**src/rtl/modbus_poll_scheduler.sv**
```systemverilog
// rtl/modbus_poll_scheduler.sv - round-robin scheduler sharing one modbus frame engine among SLOTS requesters
// Optional reply-timeout retry is enabled by defining MODBUS_SCHED_RETRY_EN.
module modbus_poll_scheduler #(
   parameter int SLOTS         = 4,
   parameter int FRAME_BYTES   = 8,
   parameter int RX_BUFFERSIZE = 64,
   parameter int ACK_TIMEOUT   = 120000,
   parameter int RX_TIMEOUT    = 120000,
   parameter int GAP_CYCLES    = 4800
) (
   input  logic                          i_clk,
   input  logic                          i_rst,
   input  logic [SLOTS-1:0]              i_req,
   input  logic [SLOTS*8-1:0]            i_req_len,
   input  logic [SLOTS*FRAME_BYTES*8-1:0] i_req_data,
   output logic [SLOTS-1:0]              o_grant,
   output logic                          o_done,
   output logic [2:0]                    o_done_slot,
   output logic [1:0]                    o_status,
   output logic [7:0]                    o_resp_len,
   output logic [RX_BUFFERSIZE-25:0]     o_resp_data,
   output logic                          o_busy,
   output logic [FRAME_BYTES*8+15:0]     o_txdata,
   input  logic [RX_BUFFERSIZE-1:0]      i_rxdata
);

   localparam int PW  = FRAME_BYTES*8;
   localparam int TXW = PW+16;

   localparam logic [2:0] S_IDLE     = 3'd0;
   localparam logic [2:0] S_ISSUE    = 3'd1;
   localparam logic [2:0] S_WAIT_ACK = 3'd2;
   localparam logic [2:0] S_WAIT_RX  = 3'd3;
   localparam logic [2:0] S_GAP      = 3'd4;

`ifdef MODBUS_SCHED_RETRY_EN
   localparam bit RETRY_EN = 1'b1;
`else
   localparam bit RETRY_EN = 1'b0;
`endif

   logic [2:0]               r_state;
   logic [2:0]               r_slot;
   logic [2:0]               r_rr;
   logic [7:0]               r_frame_id;
   logic [7:0]               r_rx_ref;
   logic [31:0]              r_cnt;
   logic [SLOTS-1:0]         r_grant;
   logic [TXW-1:0]           r_txdata;
   logic                     r_done;
   logic [2:0]               r_done_slot;
   logic [1:0]               r_status;
   logic [7:0]               r_resp_len;
   logic [RX_BUFFERSIZE-25:0] r_resp_data;
   logic                     r_retried;
   logic                     r_retry_pend;

   logic [2*SLOTS-1:0]       w_req2;
   logic [SLOTS-1:0]         w_rot;
   logic                     w_pick_found;
   logic [2:0]               w_pick_slot;
   logic [3:0]               w_sum;
   logic [PW-1:0]            w_payload;
   logic [7:0]               w_len_raw;
   logic [7:0]               w_len;
   logic                     w_ack;
   logic                     w_reply;
   logic                     w_end;
   logic                     w_retry;
   logic [1:0]               w_end_status;
   logic [2:0]               w_rr_next;

   // Rotate requests so bit 0 is the rr pointer; the lowest set rotated bit wins.
   assign w_req2 = {i_req, i_req} >> r_rr;
   assign w_rot  = w_req2[SLOTS-1:0];

   always_comb begin
      w_pick_found = 1'b0;
      w_pick_slot  = 3'd0;
      w_sum        = 4'd0;
      for (int i = SLOTS-1; i >= 0; i--) begin
         if (w_rot[i]) begin
            w_sum = {1'b0, r_rr} + 4'(i);
            if (w_sum >= 4'(SLOTS)) w_sum = w_sum - 4'(SLOTS);
            w_pick_found = 1'b1;
            w_pick_slot  = w_sum[2:0];
         end
      end
   end

   always_comb begin
      w_payload = '0;
      w_len_raw = 8'd0;
      for (int i = 0; i < SLOTS; i++) begin
         if (r_slot == 3'(i)) begin
            w_payload = i_req_data[i*PW +: PW];
            w_len_raw = i_req_len[i*8 +: 8];
         end
      end
   end

   assign w_len     = (w_len_raw > 8'(FRAME_BYTES)) ? 8'(FRAME_BYTES) : w_len_raw;
   assign w_ack     = (i_rxdata[7:0] == r_frame_id);
   assign w_reply   = (i_rxdata[15:8] != r_rx_ref);
   assign w_rr_next = (r_slot == 3'(SLOTS-1)) ? 3'd0 : r_slot + 3'd1;

   always_comb begin
      w_end        = 1'b0;
      w_retry      = 1'b0;
      w_end_status = 2'b00;
      if (r_state == S_WAIT_ACK && !w_ack && r_cnt == 32'(ACK_TIMEOUT-1)) begin
         w_end        = 1'b1;
         w_end_status = 2'b10;
      end else if (r_state == S_WAIT_RX) begin
         if (w_reply) begin
            w_end        = 1'b1;
            w_end_status = r_retried ? 2'b11 : 2'b00;
         end else if (r_cnt == 32'(RX_TIMEOUT-1)) begin
            if (RETRY_EN && !r_retried) begin
               w_retry = 1'b1;
            end else begin
               w_end        = 1'b1;
               w_end_status = 2'b01;
            end
         end
      end
   end

   always_ff @(posedge i_clk or posedge i_rst) begin
      if (i_rst) begin
         r_state      <= S_IDLE;
         r_slot       <= 3'd0;
         r_rr         <= 3'd0;
         r_frame_id   <= 8'd0;
         r_rx_ref     <= 8'd0;
         r_cnt        <= 32'd0;
         r_grant      <= '0;
         r_txdata     <= '0;
         r_done       <= 1'b0;
         r_done_slot  <= 3'd0;
         r_status     <= 2'b00;
         r_resp_len   <= 8'd0;
         r_resp_data  <= '0;
         r_retried    <= 1'b0;
         r_retry_pend <= 1'b0;
      end else begin
         r_done <= 1'b0;
         case (r_state)
            S_IDLE: begin
               if (w_pick_found) begin
                  r_slot    <= w_pick_slot;
                  r_grant   <= SLOTS'(1) << w_pick_slot;
                  r_rx_ref  <= i_rxdata[15:8];
                  r_retried <= 1'b0;
                  r_state   <= S_ISSUE;
               end
            end
            S_ISSUE: begin
               r_frame_id <= r_frame_id + 8'd1;
               r_txdata   <= {w_payload, w_len, r_frame_id + 8'd1};
               r_cnt      <= 32'd0;
               r_state    <= S_WAIT_ACK;
            end
            S_WAIT_ACK: begin
               if (w_ack) begin
                  r_cnt   <= 32'd0;
                  r_state <= S_WAIT_RX;
               end else begin
                  r_cnt <= r_cnt + 32'd1;
               end
            end
            S_WAIT_RX: r_cnt <= r_cnt + 32'd1;
            S_GAP: begin
               if (r_cnt == 32'(GAP_CYCLES-1)) begin
                  r_state      <= r_retry_pend ? S_ISSUE : S_IDLE;
                  r_retry_pend <= 1'b0;
                  r_cnt        <= 32'd0;
               end else begin
                  r_cnt <= r_cnt + 32'd1;
               end
            end
            default: r_state <= S_IDLE;
         endcase
         if (w_end) begin
            r_done      <= 1'b1;
            r_done_slot <= r_slot;
            r_status    <= w_end_status;
            r_grant     <= '0;
            r_rr        <= w_rr_next;
            r_cnt       <= 32'd0;
            r_state     <= S_GAP;
            if (r_state == S_WAIT_RX && w_reply) begin
               r_resp_len  <= i_rxdata[23:16];
               r_resp_data <= i_rxdata[RX_BUFFERSIZE-1:24];
            end
         end
         // Retry keeps the grant: the same slot re-issues after the gap.
         if (w_retry) begin
            r_retried    <= 1'b1;
            r_retry_pend <= 1'b1;
            r_cnt        <= 32'd0;
            r_state      <= S_GAP;
         end
      end
   end

   assign o_grant     = r_grant;
   assign o_done      = r_done;
   assign o_done_slot = r_done_slot;
   assign o_status    = r_status;
   assign o_resp_len  = r_resp_len;
   assign o_resp_data = r_resp_data;
   assign o_busy      = (r_state != S_IDLE);
   assign o_txdata    = r_txdata;

endmodule

```
**config.mk**
```make
export PLATFORM = ihp-sg13g2
export DESIGN_NAME = modbus_poll_scheduler
export DESIGN_NICKNAME = d
export VERILOG_FILES = /design/src/rtl/modbus_poll_scheduler.sv
export SDC_FILE = /design/constraint.sdc
export NUM_CORES = 1
export LEC_CHECK = 0
export BUFFER_PORTS_ARGS = -buffer_cell sg13g2_buf_2
export CAP_MARGIN = 20
export CELL_PAD_IN_SITES_DETAIL_PLACEMENT = 1
export CELL_PAD_IN_SITES_GLOBAL_PLACEMENT = 2
export CORE_ASPECT_RATIO = 0.75
export CORE_MARGIN = 25
export CORE_UTILIZATION = 30
export CTS_CLUSTER_SIZE = 8
export DETAILED_ROUTE_END_ITERATION = 8
export PLACE_DENSITY = 0.79
export SYNTH_ARGS = -nofsm -noshare
export SYNTH_HDL_FRONTEND = slang
export SYNTH_SLANG_ARGS = --single-unit
```
**constraint.sdc**
```tcl
create_clock -name i_clk -period 7.6 [get_ports i_clk]
set_clock_uncertainty 0.15 [all_clocks]
set_input_delay 1.52 -clock i_clk [delete_from_list [all_inputs] [get_ports i_clk]]
set_output_delay 1.52 -clock i_clk [all_outputs]
set_load 0.01 [all_outputs]
```
==> After elaboration in Yosys (flattened, before gate mapping) <==
Index checks and enable logic that the tools add are counted.
{ "word_totals": {"regBits": 195, "in_bits": 358, "out_inout_bits": 139, "wordCells": 102} }
{ "classes": {"addsub": 10, "magnitude_cmp": 5, "eq_ne": 15, "shift": 2, "mux": 43, "reduce_logical": 14} }
{ "op_table": {"columns": ["operator", "n"], "rows": [
  ["2-to-1 mux 64 bit", 4],
  ["case mux 32 bit (4 select lines)", 1],
  ["2-to-1 mux 32 bit", 3],
  ["2-to-1 mux 8 bit", 5],
  ["2-to-1 mux 3 bit", 13],
  ["adder 32 x 1 -> 32 bit, second input constant", 1],
  ["equality test 32 x 13 -> 1 bit, second input constant", 1],
  ["equality test 32 x 17 -> 1 bit, second input constant", 1],
  ["case mux 3 bit (5 select lines)", 1],
  ["equality test 3 x 2 -> 1 bit, second input constant", 4],
  [">= comparator 4 x 3 -> 1 bit, second input constant", 3],
  ["2-to-1 mux 1 bit", 12],
  ["2-to-1 mux 4 bit", 3],
  ["subtractor 3 bit, second input constant", 4],
  ["!= test 3 bit, second input constant", 3],
  ["adder 3 x 2 -> 4 bit, second input constant", 2],
  ["adder 8 x 1 -> 8 bit, second input constant", 1],
  ["equality test 8 bit", 1],
  ["greater-than comparator 8 x 4 -> 1 bit, second input constant", 1],
  ["!= test 8 bit", 1],
  ["right shift 8 x 3 -> 4 bit", 1],
  ["equality test 3 x 1 -> 1 bit, second input constant", 2],
  ["logical NOT 3 bit", 2],
  ["AND reduction 2 bit", 3],
  ["13 further kinds", 16]
]} }

==> Longest topological paths before layout <==
Gate-level depths: netlist of run 1.
{ "depth": {"ltp_word": 11, "depth_mapped": 10, "ltp_nobuf": 6} }

==> Worst setup path before layout of run 1 <==
No wires, ideal clock.
{ "synth_path": {"path_type": "input-to-reg", "from": "input i_rxdata[15]", "to": "register r_cnt[13]", "setup_ps": 138, "arrival_ps": 2536, "required_time_ps": 7312, "path_slack_ps": 4776, "stages": 9, "path_buffers": 3, "cell_sequence": "xnor2_1 -> nand4_1 -> o21ai_1 -> buf_8 -> nand4_1 -> buf_8 -> and2_1 -> buf_1 -> nor4_1"} }
{ "synth_via": {"elab_chain_len": 5, "word_cells_on_any_way": 6, "classes_between": "1 x eq/ne; 4 x mux; 1 x reduce/logical"} }
{ "synth_rtl": {"columns": ["element", "line", "text"], "rows": [
  ["start, declared", "24", "input logic [RX_BUFFERSIZE-1:0] i_rxdata"],
  ["!= test 8 bit *", "104", "assign w_reply = (i_rxdata[15:8] != r_rx_ref);"],
  ["2-to-1 mux 1 bit *", "115", "if (w_reply) begin"],
  ["2-to-1 mux 1 bit *", "114", "end else if (r_state == S_WAIT_RX) begin"],
  ["2-to-1 mux 1 bit *", "111", "if (r_state == S_WAIT_ACK && !w_ack && r_cnt == 32'(ACK_TIMEOUT-1)) begin"],
  ["nonzero test 5 bit (no line) or 2-to-1 mux 32 bit (tied branches)", null, null],
  ["end signal, assigned", "169", "r_cnt <= r_cnt + 32'd1;"],
  ["end signal, assigned", "172", "S_WAIT_RX: r_cnt <= r_cnt + 32'd1;"],
  ["end signal, assigned", "179", "r_cnt <= r_cnt + 32'd1;"],
  ["end, declared", "47", "logic [31:0] r_cnt;"]
]} }
Every way passes the cells marked *; elsewhere a longest branch is shown, timed or not.
A chain may end at the register's enable or synchronous reset.

==> Final worst setup path of run 1 <==
{ "layout_path": {"from": "input i_rxdata[13]", "to": "register r_cnt[18]"} }
Same word-level chain as after synthesis.

==> results of run 1 <==
==> final cells by class <==
cell class / instances / area [sq um] / share of cell area
Sequential cell: 181 / 8870 / 0.362
Clock buffer: 49 / 2220 / 0.0907
Tie cell: 5 / 36.3 / 0.00148
Clock inverter: 11 / 59.9 / 0.00244
Inverter: 21 / 114 / 0.00467
Multi-Input combinational cell: 511 / 8120 / 0.332
Timing Repair Buffer: 576 / 5070 / 0.207
==> cell families (layout without fill, tap and decap cells) <==
group	count (synthesis)	after routing
DFF	181	181
buffers and inverters	103	657
muxes	199	199
xor gates and xnor gates	28	28
and+or+nand+nor	192	192
other	1	5
AOI/OAI and AO/OA	92	92
==> layer usage <==
| metal | GRT usage | wire, microns |
|---|---|---|
| Metal2 | 0.208 | 31500 |
| Metal3 | 0.156 | 28900 |
| Metal4 | 0.00205 | 1160 |
| Metal5 | 0 | 57 |
==> worst reg2reg max path, stage delays in order (launching register included) <==
cell and delay, ns:
dfrbpq_1 0.22, nand4_1 0.25, nor4_2 0.22, nand4_1 0.46
a221oi_1 0.74, buf_1 0.33, mux2_1 0.21
==> power breakdown <==
| group | switching, mW | internal, mW |
|---|---|---|
| Sequential | 0.00250 | 1.27 |
| Clock | 0.377 | 0.938 |
| Combinational | 0.0712 | 0.115 |
| Total | 0.451 | 2.33 |
==> final timing paths <==
kind	start	to	slack, ns	cells after the start
setup / recovery	i_rxdata[13]	r_cnt[18]	3.93	10
setup reg to reg	r_cnt[3]	o_done_slot[0]	4.90	6
min in group asynchronous	i_rst	o_txdata[69]	1.54	3
hold / removal	r_state[2]	r_state[0]	0.12	1
hold reg to reg	r_state[2]	r_state[0]	0.12	1
max in group asynchronous	i_rst	o_txdata[26]	4.77	7
==> layout by cell type, fill, tap and decap left out, types with 4 or more instances in the layout <==
cell / n
xnor2_1: 16
and2_1: 15
a21o_1: 21
buf_2: 491
or2_1: 5
tielo: 5
and4_1: 7
nand4_1: 16
mux4_1: 68
nor2_1: 31
inv_1: 32
buf_16: 49
nand2_1: 32
nand3_1: 22
buf_1: 85
mux2_1: 131
nor4_1: 14
nand2b_1: 11
dfrbpq_1: 181
nor2b_1: 9
nand3b_1: 7
nor3_1: 12
a22oi_1: 8
o21ai_1: 30
a21oi_1: 29
xor2_1: 12
or3_1: 4
==> metrics by stage <==
step / hold slack [ns] / power (mW)
2_1_floorplan: 0.142 / 1.39
3_3_place_gp: 0.103 / 1.47
3_5_place_dp: 0.111 / 1.47
4_1_cts: 0.132 / 2.79
5_1_grt: 0.157 / 2.85
6_report: 0.119 / 2.78
==> state kept, by name, summed over array words and instances (netlist names) <==
signal       flops
r_state          3
r_frame_id       7
o_txdata        69
o_resp_data     40
o_done_slot      2
o_done           1
o_grant          4
r_slot           2
r_cnt           32
r_rr             3
o_status         2
o_resp_len       8
r_rx_ref         8
==> metrics.txt, run 1 <==
outcome finished, violations left; failing checks max-fanout violations; CP max-delay cell nand4_1; syn_area_per_cell around 22 sq um; Simple-Gate Fraction of Synth Area 0.101; Final Net Count around 1700; post-CTS sizing 0; largest family of logic cells by synthesized area multiplexers; Seq cells post-synth roughly 180; global-route usage over all layers 0.0901; Compound-Gate Fraction of Synth Area 0.0531; cell count after synthesis roughly 800; most numerous cell on the critical path buf_1; Critical Path RT around 7.6 ns; Tmin final about 3.7 ns; mux cell area share after synthesis 0.279; Worst-Skew Late Latency 0.30 ns; top fanout value on the critical path 8; pre-CTS WS about 3.7 ns; Final Non-Filler Cells ~1400; Critical Path Source Type input port; CP Cell Sequence buf_2, xnor2_1, nand4_1, o21ai_1, nand4_1, buf_1, buf_1, buf_1, a22oi_1, a21o_1; Rel. slew slack 0.704; Critical Path Max Stage Delay about 0.54 ns; critical path class input port to flop; Ports 497; GP Congestion around 0.63; Max Freq 0.272 GHz; Final period util 0.483; Cell variety after synth 35; area leader, netlist dfrbpq_1; CTS sink cnt 181; vias in the first global route between 9000 and 10000; Starting Density 0.305; Setup-failing EPs final 0; Hold Path Class flop to flop; Iteration-0 DRC Markers approximately 360; Well Taps 0; CP Data Arrival Time ~3.7 ns; Reg clk slew, reported paths 0.02 ns; PwrDens about 110 nW/um^2; CTS tree built; Fill cells about 3800; Commonest cells post-synth 181 x dfrbpq_1, 131 x mux2_1, 68 x mux4_1; vias 8419; final WL ~60 mm; DRC 0; Peak VDD IR roughly 1.2 mV; chip height ~260 microns; CTS Hold Bufs 0; share of layout cells above drive strength 1 0.402; RSZ-0062 raised after global routing false; first-pass GRT wire length between 80 and 90 mm; Slew Limit Fails 0; Post-CTS Setup Bufs 0; Main synth FF type dfrbpq_1; PortBufs approximately 490; most common cell in the netlist dfrbpq_1; width of the die around 330 microns; max-fanout violation count 1; share of the synthesized area in the top cell type 0.497; Cells after DPL about 1300; area post-placement roughly 22000 sq um; largest net degree at the start of global routing 17; buffers and inverters on the worst path 4; area delta synth->final 37.4%; Max Cap Viol 0; row count between 50 and 60; Crit path max-delay family simple AND/OR/NAND/NOR gates; Synth Cell Area between 15000 and 20000 sq um; Leak 2200 nW; crit end category flop; setup tns final 0 ns; DP HPWL between 50 and 60 mm; slew at the pin with the worst max-slew slack between 0.7 and 0.8 ns; DR pass1 iterations 4; setup ws final a little under 4 ns; Core Area 58400 sq um; die area ~87000 sq um; final hold violation count 0; DR WL/cell around 46 microns; antenna viol nets, final 0; Seq/Total Area, Yosys 0.497; xor/xnor share of the synthesized area 0.0228; post-layout util 0.420; CTS Buf Count 49; total congestion overflow 0; Longest Clk Path Bufs 3; root buffer cell buf_16; antenna violations before repair 0; Synth Warn # 1; Vias/cell between 6 and 7; post-route cell area between 20000 and 25000 sq um; dominant cells by area after synthesis dfrbpq_1 50%, mux4_1 15%, mux2_1 13%, buf_1 2.7%, o21ai_1 1.5%; CTS H-tree depth 5; # diodes 0
Power figures use the tool's default switching activity.
==> inputs of run 2 (changes only) <==
==> constraint.sdc (replaced) <==
create_clock -name i_clk -period 3.8 [get_ports i_clk]
set_clock_uncertainty 0.15 [all_clocks]
set_input_delay 0.76 -clock i_clk [delete_from_list [all_inputs] [get_ports i_clk]]
set_output_delay 0.76 -clock i_clk [all_outputs]
set_load 0.01 [all_outputs]
==> run 2 against run 1 <==
  * Clock power increased by 100%
  * Global-route usage hardly changed
  * Design area is 0.21% higher
  * Sequential share of layout area is 0.075 points lower
  * Via count grew 0.43%
  * First-iteration DRC count up 0.82%
  * Count of clock-buffer cells in the layout did not move
  * Final cell count up 0.37%
  * Utilization up 0.087 points
  * Highest routed layer unchanged
  * The flow still finishes with violations (max-fanout violations)
  * Combinational power up 100%
  * Critical path depth fell by 4
  * Worst setup slack got worse by 2.8 ns
  * Largest power group unchanged
==> metrics.txt, run 2 (synthesized netlist as in run 1, its figures left out) <==
width of the die about 330 microns; slew at the pin with the worst max-slew slack between 0.7 and 0.8 ns; Starting Density 0.305; crit end category flop; Net Sw Frac 0.163; CTS H-tree depth 5; Hold Path Class flop to flop; PortBufs between 400 and 500; post-layout util 0.420; DR WL/cell ~45 microns; area delta synth->final 37.6%; DP HPWL slightly above 50 mm; global-route usage over all layers 0.0903; Max Cap Viol 0; Vias/cell around 6.2; Critical Path Max Stage Delay ~0.75 ns; share of layout cells above drive strength 1 0.406; Longest Clk Path Bufs 3; GP Congestion between 0.6 and 0.7; Well Taps 0; hold_sp o_txdata[10]; worst hold stages 2; DRC 0; Fill cells slightly below 4000; total congestion overflow 0; Critical Path Source Type flop; CP Cell Sequence nand4_1, nor4_2, nand4_1, a221oi_1, buf_1, mux2_1; antenna violations before repair 0; critical path class flop to flop; most common cell after layout, fill and taps aside buf_2; Slew Limit Fails 0; Post-CTS Setup Bufs 0; Hold WS roughly 0.15 ns; largest net degree at the start of global routing 17; sequential share of power 0.458; WP depth 6; Largest register FFs a little under 70; Reg clk slew, reported paths ~0.020 ns; design internal power between 4 and 5 mW; Critical Path RT between 3 and 4 ns; Iteration-0 DRC Markers 367; chip height 261 microns; pre-CTS WS ~0.93 ns; Clk network pwr share 0.474; Setup-failing EPs final 0; failing checks max-fanout violations; CTS Hold Bufs 0; CP Data Arrival Time about 2.7 ns; Crit path max-delay family simple AND/OR/NAND/NOR gates; multi-input logic area 8120 sq um; first-pass GRT wire length ~86 mm; max-fanout violation count 1; Max Freq about 0.37 GHz; outcome finished, violations left; DR pass1 iterations 4; Core Area just under 60000 sq um; commonest non-fill, non-tap cells in the layout 498 x buf_2, 181 x dfrbpq_1, 131 x mux2_1; final hold violation count 0; Peak VDD IR between 3 and 4 mV; Ports 497; Net Sw Power between 0.9 and 1 mW; setup tns final 0 ns; final WL 61.5 mm; PwrDens roughly 230 nW/um^2; Rel. slew slack 0.693; vias in the first global route approximately 9600; area post-placement about 22000 sq um; Comb power frac 0.067; vias about 8500; CTS sink cnt 181; root buffer cell buf_16; setup ws final about 1.1 ns; antenna viol nets, final 0; CTS Buf Count 49; sequential standard cell area between 8000 and 9000 sq um; r2r worst-path depth 6; r2r setup slk approximately 1.1 ns; top fanout value on the critical path 8; Final Net Count 1708; CTS tree built; reg2reg end o_done_slot[1]; Tmin final 2.71 ns; RSZ-0062 raised after global routing false; Worst-Skew Late Latency roughly 0.30 ns; post-CTS sizing 0; die area a little under 90000 sq um; CP max-delay cell a221oi_1; row count between 50 and 60; post-route cell area roughly 25000 sq um; buffers and inverters on the worst path 1; # diodes 0; Hold Path End o_txdata[10]; Leak about 2200 nW; Final period util 0.713; worst r2r src r_cnt[2]; most numerous cell on the critical path nand4_1
run 2: cell count changes in the layout (fill, tap and decap cells not counted), sizes merged:
cell,previous run,this run
buf,625,630
run 2: worst min-delay path: cells and delay by family, from the launching register on:
family                 cells  cell delay (ns)
AO/OA/AOI/OAI              1             0.05
buffers and inverters      1             0.03
flip-flops                 1             0.17
run 2: how the worst max path moves through the flow:
stage	startpoint	endpoint	slack (ns)
5_1_grt	r_cnt[0]	o_done_slot[1]	0.91
3_5_place_dp	i_rxdata[8]	o_resp_data[39]	0.93
3_3_place_gp	i_rxdata[11]	r_cnt[11]	1.04
6_report	r_cnt[2]	o_done_slot[1]	1.09
2_1_floorplan	i_rst	o_done	1.12
4_1_cts	r_cnt[2]	o_done_slot[0]	1.11
run 2: per-layer routing:
layer	global-route usage	wire length [microns]
Metal2	0.212	31800
Metal3	0.151	28100
Metal4	0.00239	1230
Metal5	0.00223	413
run 2: power groups by stage:
stage | clock network [mW] | logic (mW) | registers, mW
2_1_floorplan | 0 | 0.201 | 2.57
3_3_place_gp | 0 | 0.368 | 2.57
3_5_place_dp | 0 | 0.372 | 2.57
4_1_cts | 2.67 | 0.375 | 2.55
5_1_grt | 2.75 | 0.400 | 2.55
6_report | 2.64 | 0.374 | 2.55
run 2: area by class of cell:
cell class	instances	share of cell area
flip-flops and latches	181	0.361
clock inverters	11	0.00244
multi-input cells	511	0.331
repair buffers	581	0.209
inverters	21	0.00473
clock buffers	49	0.0905
tie cells	5	0.00148
run 2: through the flow:
stage / std cells / total power, mW
floorplan: 800 / 2.77
global placement: 1299 / 2.94
detailed placement: 1299 / 2.94
CTS: 1359 / 5.60
global route: 1359 / 5.71
finish: 1359 / 5.56
==> inputs of run 3 (changes only) <==
==> constraint.sdc (replaced) <==
create_clock -name i_clk -period 2.7 [get_ports i_clk]
set_clock_uncertainty 0.15 [all_clocks]
set_input_delay 0.54 -clock i_clk [delete_from_list [all_inputs] [get_ports i_clk]]
set_output_delay 0.54 -clock i_clk [all_outputs]
set_load 0.01 [all_outputs]
==> run 3 against run 2 <==
  * The flow still finishes with violations (max-fanout violations)
  * Via count is 0.22% lower
  * Sequential share of layout area is 0.11 points lower
  * Non-clock buffer count is 10 higher
  * Fmax is 24% higher
  * Critical path depth is 3 higher
  * Count of clock-buffer cells in the layout stayed put
  * Power is 40% higher
  * Utilization is 0.13 points higher
  * Flip-flop and latch count stayed put
  * Clock power is 39% higher
  * Combinational power is 41% higher
  * Largest cell class unchanged
==> metrics.txt, run 3 (synthesized netlist as in run 1, its figures left out) <==
outcome finished, violations left; failing checks max-fanout violations; Net Sw Power between 1 and 1.5 mW; most common cell after layout, fill and taps aside buf_2; Net Sw Frac 0.159; critical path class flop to flop; Comb power frac 0.067; DP HPWL roughly 52 mm; chip height around 260 microns; top layer in use Metal5; Slew Limit Fails 0; PwrDens roughly 320 nW/um^2; commonest non-fill, non-tap cells in the layout 499 x buf_2, 181 x dfrbpq_1, 131 x mux2_1; Max Freq 0.459 GHz; share of layout cells above drive strength 1 0.404; max-fanout violation count 1; CTS sink cnt about 180; Critical Path RT around 2.7 ns; top fanout value on the critical path 7; crit end category flop; Final period util 0.808; Peak VDD IR around 7.1 mV; CTS Buf Count a little under 50; r2r setup slk slightly above 0.5 ns; CTS Hold Bufs 0; Overall Power 7.79 mW; area delta synth->final 38.1%; Largest register FFs roughly 70; CTS tree built; DR WL/cell roughly 45 microns; # diodes 0; final hold violation count 0; root buffer cell buf_16; die area slightly below 90000 sq um; wire length on Metal2 31.9 mm; row count 55; post-CTS sizing 0; Starting Density 0.305; DRC 0; vias approximately 8400; GP Congestion 0.625; Worst-Skew Late Latency around 0.30 ns; Clk network pwr share 0.472; PortBufs 491; Final Net Count about 1700; total congestion overflow 0; Metal3 WL 28.2 mm; Core Area approximately 60000 sq um; RSZ-0062 raised after global routing false; CTS H-tree depth 5; Leak about 2200 nW; Reg clk slew, reported paths 0.02 ns; Vias/cell slightly above 6; WL Metal4 ~1 mm; sequential share of power 0.461; antenna viol nets, final 0; Ports between 400 and 500; global-route usage over all layers 0.0900; vias in the first global route about 9600; Setup-failing EPs final 0; final WL ~61 mm; Tmin final 2.18 ns; DR pass1 iterations 4; slew at the pin with the worst max-slew slack ~0.40 ns; antenna violations before repair 0; CP Data Arrival Time between 2 and 2.5 ns; first-pass GRT wire length between 80 and 90 mm; Hold Path Class flop to flop; Max Cap Viol 0; setup tns final 0 ns; Rel. slew slack 0.842; Iteration-0 DRC Markers 352; width of the die approximately 330 microns; Longest Clk Path Bufs 3; design internal power ~6.5 mW; Well Taps 0; Critical Path Source Type flop; Post-CTS Setup Bufs 0; largest net degree at the start of global routing 17
run 3: changes by cell type in the layout (fill, tap and decap cells not counted), sizes merged:
| cell | change |
|---|---|
| buf | +10 |
run 3: worst paths after layout:
path                       startpoint              end  cells after the start
hold reg to reg            r_state[2]       r_state[0]                      1
min in group asynchronous       i_rst  o_resp_data[24]                      3
max in group asynchronous       i_rst  o_resp_data[37]                      5
hold / removal             r_state[2]       r_state[0]                      1
setup reg to reg             r_cnt[0]        r_cnt[14]                      9
setup / recovery             r_cnt[0]        r_cnt[14]                      9
run 3: final cells by class:
type                       count  area, sq um
clock inverter                11         59.9
sequential                   181         8870
clock buffer                  49         2220
timing repair buffer         591         5190
inverter                      21          116
fill                        3880        33800
tie                            5         36.3
multi-input combinational    511         8120
run 3: layer usage:
| layer | GRT usage | vias to the layer above |
|---|---|---|
| Metal1 | - | 4274 |
| Metal2 | 0.212 | 4074 |
| Metal3 | 0.150 | 82 |
| Metal4 | 0.00151 | 6 |
| Metal5 | 0.00223 | - |
run 3: power groups by stage:
stage / combinational [mW] / clock, mW / sequential (mW)
floorplan: 0.283 / 0 / 3.62
global placement: 0.520 / 0 / 3.62
detailed placement: 0.525 / 0 / 3.62
CTS: 0.528 / 3.72 / 3.59
global route: 0.565 / 3.84 / 3.59
finish: 0.526 / 3.68 / 3.59
run 3: worst max-delay path, cell delays in order (launching register included):
cell	delay, ns
dfrbpq_1	0.27
nand4_1	0.31
nor4_2	0.20
nand4_1	0.31
nand4_1	0.12
buf_2	0.13
buf_1	0.16
buf_1	0.19
a21oi_1	0.10
a21o_1	0.12
run 3: stage by stage:
| stage | worst slack [ns] | hold slack [ns] | utilization | instance area, sq um | instances |
|---|---|---|---|---|---|
| global route | 0.423 | 0.115 | 0.422 | 24600 | 1369 |
| finish | 0.520 | 0.130 | 0.422 | 24600 | 1369 |
| CTS | 0.552 | 0.0768 | 0.422 | 24600 | 1369 |
| detailed placement | 0.331 | 0.127 | 0.383 | 22300 | 1309 |
| global placement | 0.352 | 0.125 | 0.383 | 22300 | 1309 |
| floorplan | 0.239 | 0.142 | - | 17900 | 800 |
